===== src/rtl/v_lane_seq_if.sv =====
// v_lane_seq bus: operation request, operand groups, lane issue
// and result buffer between the register read path and v_alu/v_mul.
interface v_lane_seq_if;
  logic         start;
  logic         ready;
  logic         op_sel;
  logic [5:0]   op_instr;
  logic [2:0]   vsew;
  logic [6:0]   vl;
  logic [127:0] op_A_1;
  logic [127:0] op_A_2;
  logic [127:0] op_A_3;
  logic [127:0] op_A_4;
  logic [127:0] op_B_1;
  logic [127:0] op_B_2;
  logic [127:0] op_B_3;
  logic [127:0] op_B_4;
  logic [5:0]   alu_op_instr;
  logic [5:0]   mul_op_instr;
  logic [2:0]   sew_out;
  logic [31:0]  op_A;
  logic [31:0]  op_B;
  logic         issue_valid;
  logic [31:0]  result_valu;
  logic [31:0]  result_vmul;
  logic [127:0] result_1;
  logic [127:0] result_2;
  logic [127:0] result_3;
  logic [127:0] result_4;
  logic         done;
  logic         err;
  logic         busy;

  modport master (
    output start, op_sel, op_instr, vsew, vl,
    output op_A_1, op_A_2, op_A_3, op_A_4,
    output op_B_1, op_B_2, op_B_3, op_B_4,
    output result_valu, result_vmul,
    input  ready, alu_op_instr, mul_op_instr, sew_out,
    input  op_A, op_B, issue_valid,
    input  result_1, result_2, result_3, result_4,
    input  done, err, busy
  );

  modport slave (
    input  start, op_sel, op_instr, vsew, vl,
    input  op_A_1, op_A_2, op_A_3, op_A_4,
    input  op_B_1, op_B_2, op_B_3, op_B_4,
    input  result_valu, result_vmul,
    output ready, alu_op_instr, mul_op_instr, sew_out,
    output op_A, op_B, issue_valid,
    output result_1, result_2, result_3, result_4,
    output done, err, busy
  );
endinterface


===== src/rtl/v_lane_seq.sv =====
// Vector lane sequencer: latches a 16-word operation, issues one
// word pair per cycle to ALU or MUL and gathers the lane results.
module v_lane_seq #(
  parameter int ALU_LAT = 1,
  parameter int MUL_LAT = 2
) (
  input logic         clk,
  input logic         nrst,
  v_lane_seq_if.slave bus
);
  localparam int DEPTH =
    (ALU_LAT > MUL_LAT) ? ALU_LAT : MUL_LAT;

  typedef enum logic [1:0] {
    S_IDLE, S_ISSUE, S_DRAIN, S_DONE
  } state_t;

  state_t       state;
  logic         sel_q;
  logic [511:0] a_q, b_q, res_q;
  logic [4:0]   n_q;
  logic [3:0]   iss_idx;
  logic [DEPTH-1:0] vld;
  logic [3:0]   sidx [DEPTH];

  logic [511:0] a_in, b_in;
  logic [6:0]   vl_c;
  logic [7:0]   vl_s;
  logic [4:0]   n_w;
  logic         rsv;
  logic [3:0]   nxt_idx;
  logic [8:0]   nxt_off, cap_off;
  logic         last_iss, last_cap;
  logic         cap_v;
  logic [3:0]   cap_i;
  logic [31:0]  cap_d;

  assign a_in = {bus.op_A_4, bus.op_A_3, bus.op_A_2, bus.op_A_1};
  assign b_in = {bus.op_B_4, bus.op_B_3, bus.op_B_2, bus.op_B_1};
  assign {bus.result_4, bus.result_3, bus.result_2, bus.result_1} = res_q;

  // Word count from vl clamped to VLMAX for the requested element width
  always_comb begin
    rsv  = (bus.vsew > 3'd2);
    vl_c = 7'd0;
    vl_s = 8'd0;
    n_w  = 5'd0;
    unique case (1'b1)
      (bus.vsew == 3'd0): begin
        vl_c = (bus.vl > 7'd64) ? 7'd64 : bus.vl;
        vl_s = {1'b0, vl_c} + 8'd3;
        n_w  = 5'(vl_s >> 2);
      end
      (bus.vsew == 3'd1): begin
        vl_c = (bus.vl > 7'd32) ? 7'd32 : bus.vl;
        vl_s = {1'b0, vl_c} + 8'd1;
        n_w  = 5'(vl_s >> 1);
      end
      default: begin
        vl_c = (bus.vl > 7'd16) ? 7'd16 : bus.vl;
        n_w  = 5'(vl_c);
      end
    endcase
  end

  // Capture tap sits at the selected unit's latency in the valid pipe
  always_comb begin
    cap_v    = sel_q ? vld[MUL_LAT-1]  : vld[ALU_LAT-1];
    cap_i    = sel_q ? sidx[MUL_LAT-1] : sidx[ALU_LAT-1];
    cap_d    = sel_q ? bus.result_vmul : bus.result_valu;
    cap_off  = {cap_i, 5'd0};
    nxt_idx  = iss_idx + 4'd1;
    nxt_off  = {nxt_idx, 5'd0};
    last_iss = ({1'b0, iss_idx} + 5'd1 == n_q);
    last_cap = cap_v && ({1'b0, cap_i} + 5'd1 == n_q);
  end

  // Sequencer FSM with registered outputs and result gathering
  always_ff @(posedge clk or negedge nrst) begin
    if (!nrst) begin
      state            <= S_IDLE;
      sel_q            <= 1'b0;
      a_q              <= '0;
      b_q              <= '0;
      res_q            <= '0;
      n_q              <= '0;
      iss_idx          <= '0;
      vld              <= '0;
      for (int k = 0; k < DEPTH; k++) sidx[k] <= '0;
      bus.ready        <= 1'b1;
      bus.busy         <= 1'b0;
      bus.done         <= 1'b0;
      bus.err          <= 1'b0;
      bus.alu_op_instr <= '0;
      bus.mul_op_instr <= '0;
      bus.sew_out      <= '0;
      bus.op_A         <= '0;
      bus.op_B         <= '0;
      bus.issue_valid  <= 1'b0;
    end else begin
      bus.done <= 1'b0;
      bus.err  <= 1'b0;
      vld[0]   <= bus.issue_valid;
      sidx[0]  <= iss_idx;
      for (int k = DEPTH - 1; k > 0; k--) begin
        vld[k]  <= vld[k-1];
        sidx[k] <= sidx[k-1];
      end
      unique case (state)
        S_IDLE: begin
          if (bus.start) begin
            sel_q            <= bus.op_sel;
            a_q              <= a_in;
            b_q              <= b_in;
            n_q              <= n_w;
            iss_idx          <= '0;
            vld              <= '0;
            res_q            <= '0;
            bus.sew_out      <= bus.vsew;
            bus.ready        <= 1'b0;
            bus.busy         <= 1'b1;
            bus.alu_op_instr <= bus.op_sel ? 6'd0 : bus.op_instr;
            bus.mul_op_instr <= bus.op_sel ? bus.op_instr : 6'd0;
            if (rsv || n_w == 5'd0) begin
              state    <= S_DONE;
              bus.done <= 1'b1;
              bus.err  <= rsv;
            end else begin
              state           <= S_ISSUE;
              bus.issue_valid <= 1'b1;
              bus.op_A        <= a_in[31:0];
              bus.op_B        <= b_in[31:0];
            end
          end
        end
        S_ISSUE: begin
          if (cap_v) res_q[cap_off +: 32] <= cap_d;
          if (last_iss) begin
            state           <= S_DRAIN;
            bus.issue_valid <= 1'b0;
            bus.op_A        <= '0;
            bus.op_B        <= '0;
          end else begin
            iss_idx  <= nxt_idx;
            bus.op_A <= a_q[nxt_off +: 32];
            bus.op_B <= b_q[nxt_off +: 32];
          end
        end
        S_DRAIN: begin
          if (cap_v) res_q[cap_off +: 32] <= cap_d;
          if (last_cap) begin
            state    <= S_DONE;
            bus.done <= 1'b1;
          end
        end
        default: begin
          state            <= S_IDLE;
          bus.ready        <= 1'b1;
          bus.busy         <= 1'b0;
          bus.alu_op_instr <= '0;
          bus.mul_op_instr <= '0;
        end
      endcase
    end
  end
endmodule


===== src/flat_wrapper.sv =====
// flat-port wrapper written by rule: the top's interface ports become plain ports
module v_lane_seq_flat 
#(
  parameter int ALU_LAT = 1,
  parameter int MUL_LAT = 2
)
  (clk, nrst, bus_start, bus_op_sel, bus_op_instr, bus_vsew, bus_vl, bus_op_A_1, bus_op_A_2, bus_op_A_3, bus_op_A_4, bus_op_B_1, bus_op_B_2, bus_op_B_3, bus_op_B_4, bus_result_valu, bus_result_vmul, bus_ready, bus_alu_op_instr, bus_mul_op_instr, bus_sew_out, bus_op_A, bus_op_B, bus_issue_valid, bus_result_1, bus_result_2, bus_result_3, bus_result_4, bus_done, bus_err, bus_busy);
  v_lane_seq_if bus_i ();
  input logic clk;
  input logic nrst;
  input wire logic [$bits(bus_i.start)-1:0] bus_start;
  input wire logic [$bits(bus_i.op_sel)-1:0] bus_op_sel;
  input wire logic [$bits(bus_i.op_instr)-1:0] bus_op_instr;
  input wire logic [$bits(bus_i.vsew)-1:0] bus_vsew;
  input wire logic [$bits(bus_i.vl)-1:0] bus_vl;
  input wire logic [$bits(bus_i.op_A_1)-1:0] bus_op_A_1;
  input wire logic [$bits(bus_i.op_A_2)-1:0] bus_op_A_2;
  input wire logic [$bits(bus_i.op_A_3)-1:0] bus_op_A_3;
  input wire logic [$bits(bus_i.op_A_4)-1:0] bus_op_A_4;
  input wire logic [$bits(bus_i.op_B_1)-1:0] bus_op_B_1;
  input wire logic [$bits(bus_i.op_B_2)-1:0] bus_op_B_2;
  input wire logic [$bits(bus_i.op_B_3)-1:0] bus_op_B_3;
  input wire logic [$bits(bus_i.op_B_4)-1:0] bus_op_B_4;
  input wire logic [$bits(bus_i.result_valu)-1:0] bus_result_valu;
  input wire logic [$bits(bus_i.result_vmul)-1:0] bus_result_vmul;
  output wire logic [$bits(bus_i.ready)-1:0] bus_ready;
  output wire logic [$bits(bus_i.alu_op_instr)-1:0] bus_alu_op_instr;
  output wire logic [$bits(bus_i.mul_op_instr)-1:0] bus_mul_op_instr;
  output wire logic [$bits(bus_i.sew_out)-1:0] bus_sew_out;
  output wire logic [$bits(bus_i.op_A)-1:0] bus_op_A;
  output wire logic [$bits(bus_i.op_B)-1:0] bus_op_B;
  output wire logic [$bits(bus_i.issue_valid)-1:0] bus_issue_valid;
  output wire logic [$bits(bus_i.result_1)-1:0] bus_result_1;
  output wire logic [$bits(bus_i.result_2)-1:0] bus_result_2;
  output wire logic [$bits(bus_i.result_3)-1:0] bus_result_3;
  output wire logic [$bits(bus_i.result_4)-1:0] bus_result_4;
  output wire logic [$bits(bus_i.done)-1:0] bus_done;
  output wire logic [$bits(bus_i.err)-1:0] bus_err;
  output wire logic [$bits(bus_i.busy)-1:0] bus_busy;
  assign bus_i.start = bus_start;
  assign bus_i.op_sel = bus_op_sel;
  assign bus_i.op_instr = bus_op_instr;
  assign bus_i.vsew = bus_vsew;
  assign bus_i.vl = bus_vl;
  assign bus_i.op_A_1 = bus_op_A_1;
  assign bus_i.op_A_2 = bus_op_A_2;
  assign bus_i.op_A_3 = bus_op_A_3;
  assign bus_i.op_A_4 = bus_op_A_4;
  assign bus_i.op_B_1 = bus_op_B_1;
  assign bus_i.op_B_2 = bus_op_B_2;
  assign bus_i.op_B_3 = bus_op_B_3;
  assign bus_i.op_B_4 = bus_op_B_4;
  assign bus_i.result_valu = bus_result_valu;
  assign bus_i.result_vmul = bus_result_vmul;
  assign bus_ready = bus_i.ready;
  assign bus_alu_op_instr = bus_i.alu_op_instr;
  assign bus_mul_op_instr = bus_i.mul_op_instr;
  assign bus_sew_out = bus_i.sew_out;
  assign bus_op_A = bus_i.op_A;
  assign bus_op_B = bus_i.op_B;
  assign bus_issue_valid = bus_i.issue_valid;
  assign bus_result_1 = bus_i.result_1;
  assign bus_result_2 = bus_i.result_2;
  assign bus_result_3 = bus_i.result_3;
  assign bus_result_4 = bus_i.result_4;
  assign bus_done = bus_i.done;
  assign bus_err = bus_i.err;
  assign bus_busy = bus_i.busy;
  v_lane_seq #(.ALU_LAT(ALU_LAT), .MUL_LAT(MUL_LAT)) u_core (.clk(clk), .nrst(nrst), .bus(bus_i));
endmodule

===== config.mk =====
export PLATFORM = ihp-sg13g2
export DESIGN_NAME = v_lane_seq_flat
export DESIGN_NICKNAME = d
export VERILOG_FILES = /design/src/rtl/v_lane_seq_if.sv /design/src/rtl/v_lane_seq.sv /design/src/flat_wrapper.sv
export SDC_FILE = /design/constraint.sdc
export NUM_CORES = 2
export LEC_CHECK = 0
export BUFFER_PORTS_ARGS = -buffer_cell sg13g2_buf_2
export CAP_MARGIN = 20
export CORE_MARGIN = 35
export CORE_UTILIZATION = 23
export CTS_BUF_LIST = sg13g2_buf_8 sg13g2_buf_16
export CTS_CLUSTER_SIZE = 7
export DETAILED_ROUTE_END_ITERATION = 8
export HOLD_SLACK_MARGIN = 0.15
export MAX_ROUTING_LAYER = Metal4
export SYNTH_ARGS = -nofsm -noshare
export SYNTH_HDL_FRONTEND = slang
export SYNTH_SLANG_ARGS = --single-unit

===== constraint.sdc =====
create_clock -name clk -period 2.8 [get_ports clk]
set_input_delay 0.56 -clock clk [delete_from_list [all_inputs] [get_ports clk]]
set_output_delay 0.56 -clock clk [all_outputs]
set_load 0.1 [all_outputs]

After elaboration in Yosys (flattened, before gate mapping)
Index checks and enable logic that the tools add are counted.
W data, S select, Z words.
{"block": "word_totals", "register_bits": 1642, "latchBits": 0, "mem_bits_rw": 0, "rom_bits": 0, "in_bits": 1108, "output_inout_bits": 596, "elab_cells": 111, "memories": 0}
{"block": "op_classes", "n_addsub": 6, "multipliers": 0, "n_div": 0, "n_lt_le_gt_ge": 4, "n_eq_ne": 11, "n_shift": 4, "mux": 50, "bitwise": 1, "n_reduce_logical": 15}
{"operator": "$mux W512", "n": 2}
{"operator": "$pmux W512 S2", "n": 1}
{"operator": "$shiftx A512 B10 Y32", "n": 2}
{"operator": "$bwmux W512", "n": 1}
{"operator": "$shift A32 B11 Y512 const A", "n": 1}
{"operator": "$shiftx A32 B11 Y512", "n": 1}
{"operator": "$mux W32", "n": 7}
{"operator": "$pmux W32 S2", "n": 2}
{"operator": "$mux W6", "n": 5}
{"operator": "$pmux W6 S2", "n": 2}
{"operator": "$mux W1", "n": 12}
{"operator": "$mux W2", "n": 6}
{"operator": "$mux W4", "n": 3}
{"operator": "$reduce_and A3 Y1", "n": 4}
{"operator": "$neg A9 Y11", "n": 1}
{"operator": "$add A4 B1 Y5 const B", "n": 2}
{"operator": "$eq A5 B5 Y1", "n": 2}
{"operator": "$pmux W5 S2", "n": 1}
{"operator": "$pmux W1 S2", "n": 4}
{"operator": "$pmux W4 S2", "n": 1}
{"operator": "$add A7 B2 Y7 const B", "n": 1}
{"operator": "$gt A7 B5 Y1 const B", "n": 1}
{"operator": "$gt A7 B6 Y1 const B", "n": 1}
{"operator": "$gt A7 B7 Y1 const B", "n": 1}
{"operator": "21 further kinds", "n": 27}

Logic depth before layout (Yosys ltp)
{"block": "depth", "word_depth": 9, "depth_mapped": 13, "ltp_nobuf": 7}

Worst setup path before layout
OpenSTA, ideal clock, no wires.
{"block": "synth_timing", "kind": "input port to flip-flop", "from": "in bus_vl[6]", "to": "reg, netlist name u_core.bus.op_A[12]", "setup_ns": 0.126, "arrival_time_ns": 1.768, "required_ns": 2.674, "path_slack_ns": 0.906, "cell_stages": 11, "path_buffers": 4, "path_cell_list": "buf_8 > or4_1 > buf_1 > nor3_1 > o21ai_1 > nand4_1 > nor4_2 > nor3_2 > buf_16 > buf_16 > mux2_1"}
{"block": "synth_between", "elab_chain_cells": 8, "elab_cells_between_ends": 13, "classes_between": "2 x add/sub; 3 x order compare; 1 x eq/ne; 4 x mux; 3 x reduce/logical"}
{"element": "start, declared", "line": "flat_wrapper.sv:15", "text": "input wire logic [$bits(bus_i.vl)-1:0] bus_vl;"}
{"element": "$gt A7 B7 Y1 or $gt A7 B6 Y1 (tied branches)", "line": "v_lane_seq.sv:50, v_lane_seq.sv:55"}
{"element": "$mux W7 or $mux W6 (tied branches)", "line": "v_lane_seq.sv:50, v_lane_seq.sv:55"}
{"element": "$add A7 B2 Y7 or $add A6 B1 Y6 (tied branches)", "line": "v_lane_seq.sv:51, v_lane_seq.sv:56"}
{"element": "$pmux W5 S2 (*)", "line": "v_lane_seq.sv:48", "text": "unique case (1'b1)"}
{"element": "$logic_not A5 Y1 (*)", "line": "v_lane_seq.sv:124", "text": "if (rsv || n_w == 5'd0) begin"}
{"element": "$logic_or A1 B1 Y1 (*)", "line": "v_lane_seq.sv:124"}
{"element": "$ne A2 B2 Y1 (no source line) (*)"}
{"element": "$reduce_and A3 Y1 (no source line) (*)"}
Every way passes the cells marked *; elsewhere a longest branch is shown, timed or not.
A chain may end at the register's enable or synchronous reset.

Final worst setup path
{"block": "layout_timing", "from": "reg u_core.iss_idx[1]", "to": "reg, netlist name u_core.bus.op_A[30]"}
{"block": "layout_between", "elab_chain_cells": 4, "elab_cells_between_ends": 6, "classes_between": "2 x add/sub; 1 x eq/ne; 1 x shift; 2 x mux"}
{"element": "start, declared", "line": "v_lane_seq.sv:22", "text": "logic [3:0] iss_idx;"}
{"element": "start signal, assigned", "line": "v_lane_seq.sv:144", "text": "iss_idx <= nxt_idx;"}
{"element": "$add A4 B1 Y4 or $add A4 B1 Y5 (tied branches)", "line": "v_lane_seq.sv:72, v_lane_seq.sv:74"}
{"element": "$shiftx A512 B10 Y32 or $eq A5 B5 Y1 (tied branches)", "line": "v_lane_seq.sv:145, v_lane_seq.sv:74"}
{"element": "$mux W32 (*)", "line": "v_lane_seq.sv:138", "text": "if (last_iss) begin"}
{"element": "$pmux W32 S2 (*)", "line": "v_lane_seq.sv:109", "text": "unique case (state)"}
Marks and branches as above.

==> metrics.yaml <==
synthesis:
  ys_ff_latch: 1642
  yosysTopAreaCell: "dfrbpq_1"
  synth_area_per_cell_um2: 25.6
  netlist.area_leader.share: 0.614
  synth.most_common_cell: "dfrbpq_1"
  ys_warn_count: 1
  synth_commonest_cells: "dfrbpq_1, mux2_1, nand2_1, o21ai_1, mux4_1"
  mappedNetlistNets: 6227
  synth-main-ff-cell: "dfrbpq_1"
  yosys-top-cells-area: "dfrbpq_1, mux2_1, mux4_1"
  netlist_area_um2: 131000
  synth_cell_types: 36
  seq_area_frac_synth: 0.614
  synthCells: 5119
finish:
  nets: 9536
  layout-drive-gt1-share: 0.262
  finalNonFillerCells: 8470
  multi_input_area_um2: 45100
  area_growth_pct: 35.8
  ff_latch_area_um2: 80400
  n_fill_cell: 34652
clock_tree:
  clockBufferDepth: 4
  path_clk_slew_ns: 0.03
  cts_buffers: 304
  cts.sinks: 1642
  worstSkewPairLatency_ns: 0.47
  cts_tree: "built"
  htreeDepth: 6
  cts_setup_buffers: 0
  cts-root-buf: "buf_16"
status:
  status: "finished with violations"
  failed_checks: "max-fanout violations"
floorplanning:
  row_count: 198
  io_pins: 1704
  dieArea_um2: 680000
  core_area_um2: 565000
  start_util: 0.232
  nWellTaps: 0
  die_h_um: 825
  die_w_um: 825
route:
  first_pass_iters: 5
  drtIter0Drc: 4361
  vias_per_cell: 6.93
  ant_nets: 0
  wl_metal2_mm: 240
  metal3_length_mm: 239
  vias: 58664
  wl_per_cell_um: 58.9
  wl_mm: 499
  drc_errors: 0
  wl_metal4_mm: 19.4
global_route:
  grt_pass1_vias: 60676
  grt_overflow_total: 0
  antenna_found_initial: 29
  grt_pass1_wl_mm: 649
  track_usage: 0.122
  grt_max_degree: 17
placed_design:
  gp_congestion: 0.817
  dp_hpwl_mm: 397
  io_buffers: 1703
  place_ws_ns: -0.0141
  dp_cells: 7260
sta:
  fmax_mhz: 406
  rsz0062_at_grt: "false"
  finalWorstSetupSlack_ns: 0.336
  slew_headroom: 0.729
  worst-slew-pin-transition_ns: 0.679
  final-max-slew-violation-count: 0
  drv_fanout: 5
  holdWs_ns: 0.218
  setup_viol: 0
  fin_skew_ns: 0.0280
  timing.final.crit_share: 0.880
  hold_viol: 0
  fin_crit_ns: 2.46
setup_path:
  crit_type: "flop to flop"
  critPathRequiredTime_ns: 3.15
  worstSetupEndpointType: "flop"
  rrSetupSlack_ns: 0.34
  arrival_ns: 2.81
  critPathMaxFanout: 9
  startpoint_type: "flop"
pwr:
  cellPowerDensity_nw_per_um2: 672
  leakage_nw: 25900
  ir_drop_mv: 12.3
  power.total_w: 0.120
job:
  max_cap_viol_count: 0
worst_hold_path:
  hp-class: "flop to flop"
## critical path: stages (launching register included)
cell,delay (ns)
dfrbpq_2,0.31
buf_2,0.31
buf_1,0.27
buf_1,0.34
buf_1,0.33
mux4_1,0.32
mux4_1,0.21
a21o_1,0.13
mux2_1,0.11
## routing by layer
| metal | part of all wire | up-vias | global-route usage |
|---|---|---|---|
| Metal2 | 0.48 | 29878 | 0.199 |
| Metal4 | 0.039 | 0 | 0.00374 |
| Metal5 | 0 | - | - |
| Metal1 | - | 26657 | - |
| Metal3 | 0.48 | 2129 | 0.154 |
## cells by family (layout without fill, tap and decap cells)
logic type / after synthesis / in the layout / share of synthesized area
AND/OR/NAND/NOR: 792 / 792 / 0.0479
other: 0 / 22 / 0
flip-flops: 1642 / 1642 / 0.614
buffers and inverters: 531 / 3860 / 0.0415
AO/OA/AOI/OAI: 722 / 722 / 0.0532
XOR/XNOR: 10 / 10 / 0.00111
multiplexers: 1422 / 1422 / 0.242
## final timing paths
kind | start | end | depth (start not counted)
setup / recovery | u_core.iss_idx[1]$_DFFE_PN0P_ | u_core.bus.op_A[30]$_DFFE_PN0P_ | 8
hold / removal | u_core.sidx[5]$_DFF_PN0_ | u_core.sidx[1]$_DFF_PN0_ | 0
setup reg to reg | u_core.iss_idx[1]$_DFFE_PN0P_ | u_core.bus.op_A[30]$_DFFE_PN0P_ | 8
hold reg to reg | u_core.sidx[5]$_DFF_PN0_ | u_core.sidx[1]$_DFF_PN0_ | 0
max in group asynchronous | nrst | u_core.b_q[260]$_DFFE_PN0P_ | 6
min in group asynchronous | nrst | u_core.iss_idx[3]$_DFFE_PN0P_ | 1
## power breakdown
group	internal [W]	switching [W]	total, W
Sequential	0.0467	0.00509	0.0518
Clock	0.0169	0.00826	0.0251
Combinational	0.0166	0.0260	0.0426
Total	0.0803	0.0393	0.120
## sequential cells by signal (all words and copies together) (netlist names), 3 cells and up
signal,flops
u_core.res_q,512
u_core.bus.op_B,32
u_core.bus.sew_out,3
u_core.bus.alu_op_instr,6
u_core.sidx,8
u_core.bus.op_A,32
u_core.b_q,512
u_core.n_q,5
u_core.bus.mul_op_instr,6
u_core.a_q,512
u_core.iss_idx,4
## placed cells by master (no fill, tap or decap), types with 21 or more instances in the layout
cell type,count
a21o_1,80
dfrbpq_1,1640
antennanp,22
o21ai_1,552
inv_1,59
buf_8,36
or2_1,47
buf_16,327
nor3_1,37
a221oi_1,23
nand2_1,552
mux2_1,1125
buf_2,1825
nor2b_1,80
buf_1,734
a21oi_1,62
nand3_1,21
dlygate4sd3_1,862
mux4_1,297
## metrics by stage
stage / utilization / instance area, um^2 / TNS [ns]
floorplan: - / 131000 / 0
global placement: 0.264 / 149000 / 0
detailed placement: 0.264 / 149000 / -0.0879
CTS: 0.313 / 177000 / 0
global route: 0.315 / 178000 / 0
finish: 0.315 / 178000 / 0
## cell type report
cell class,count,share of cell area
Timing Repair Buffer,3473,0.209
Inverter,61,0.00191
Multi-Input combinational cell,2946,0.254
Clock buffer,326,0.0830
Antenna cell,22,0.000673
Sequential cell,1642,0.452
## repair_timing
action | CTS | global route
resized for setup | 1 | 2
setup endpoints to repair | 188 | 9
hold buffers | 808 | 54
hold endpoints to repair | 810 | 54
pin swaps | 0 | 0
No activity file was read; power rests on OpenSTA's default activity.
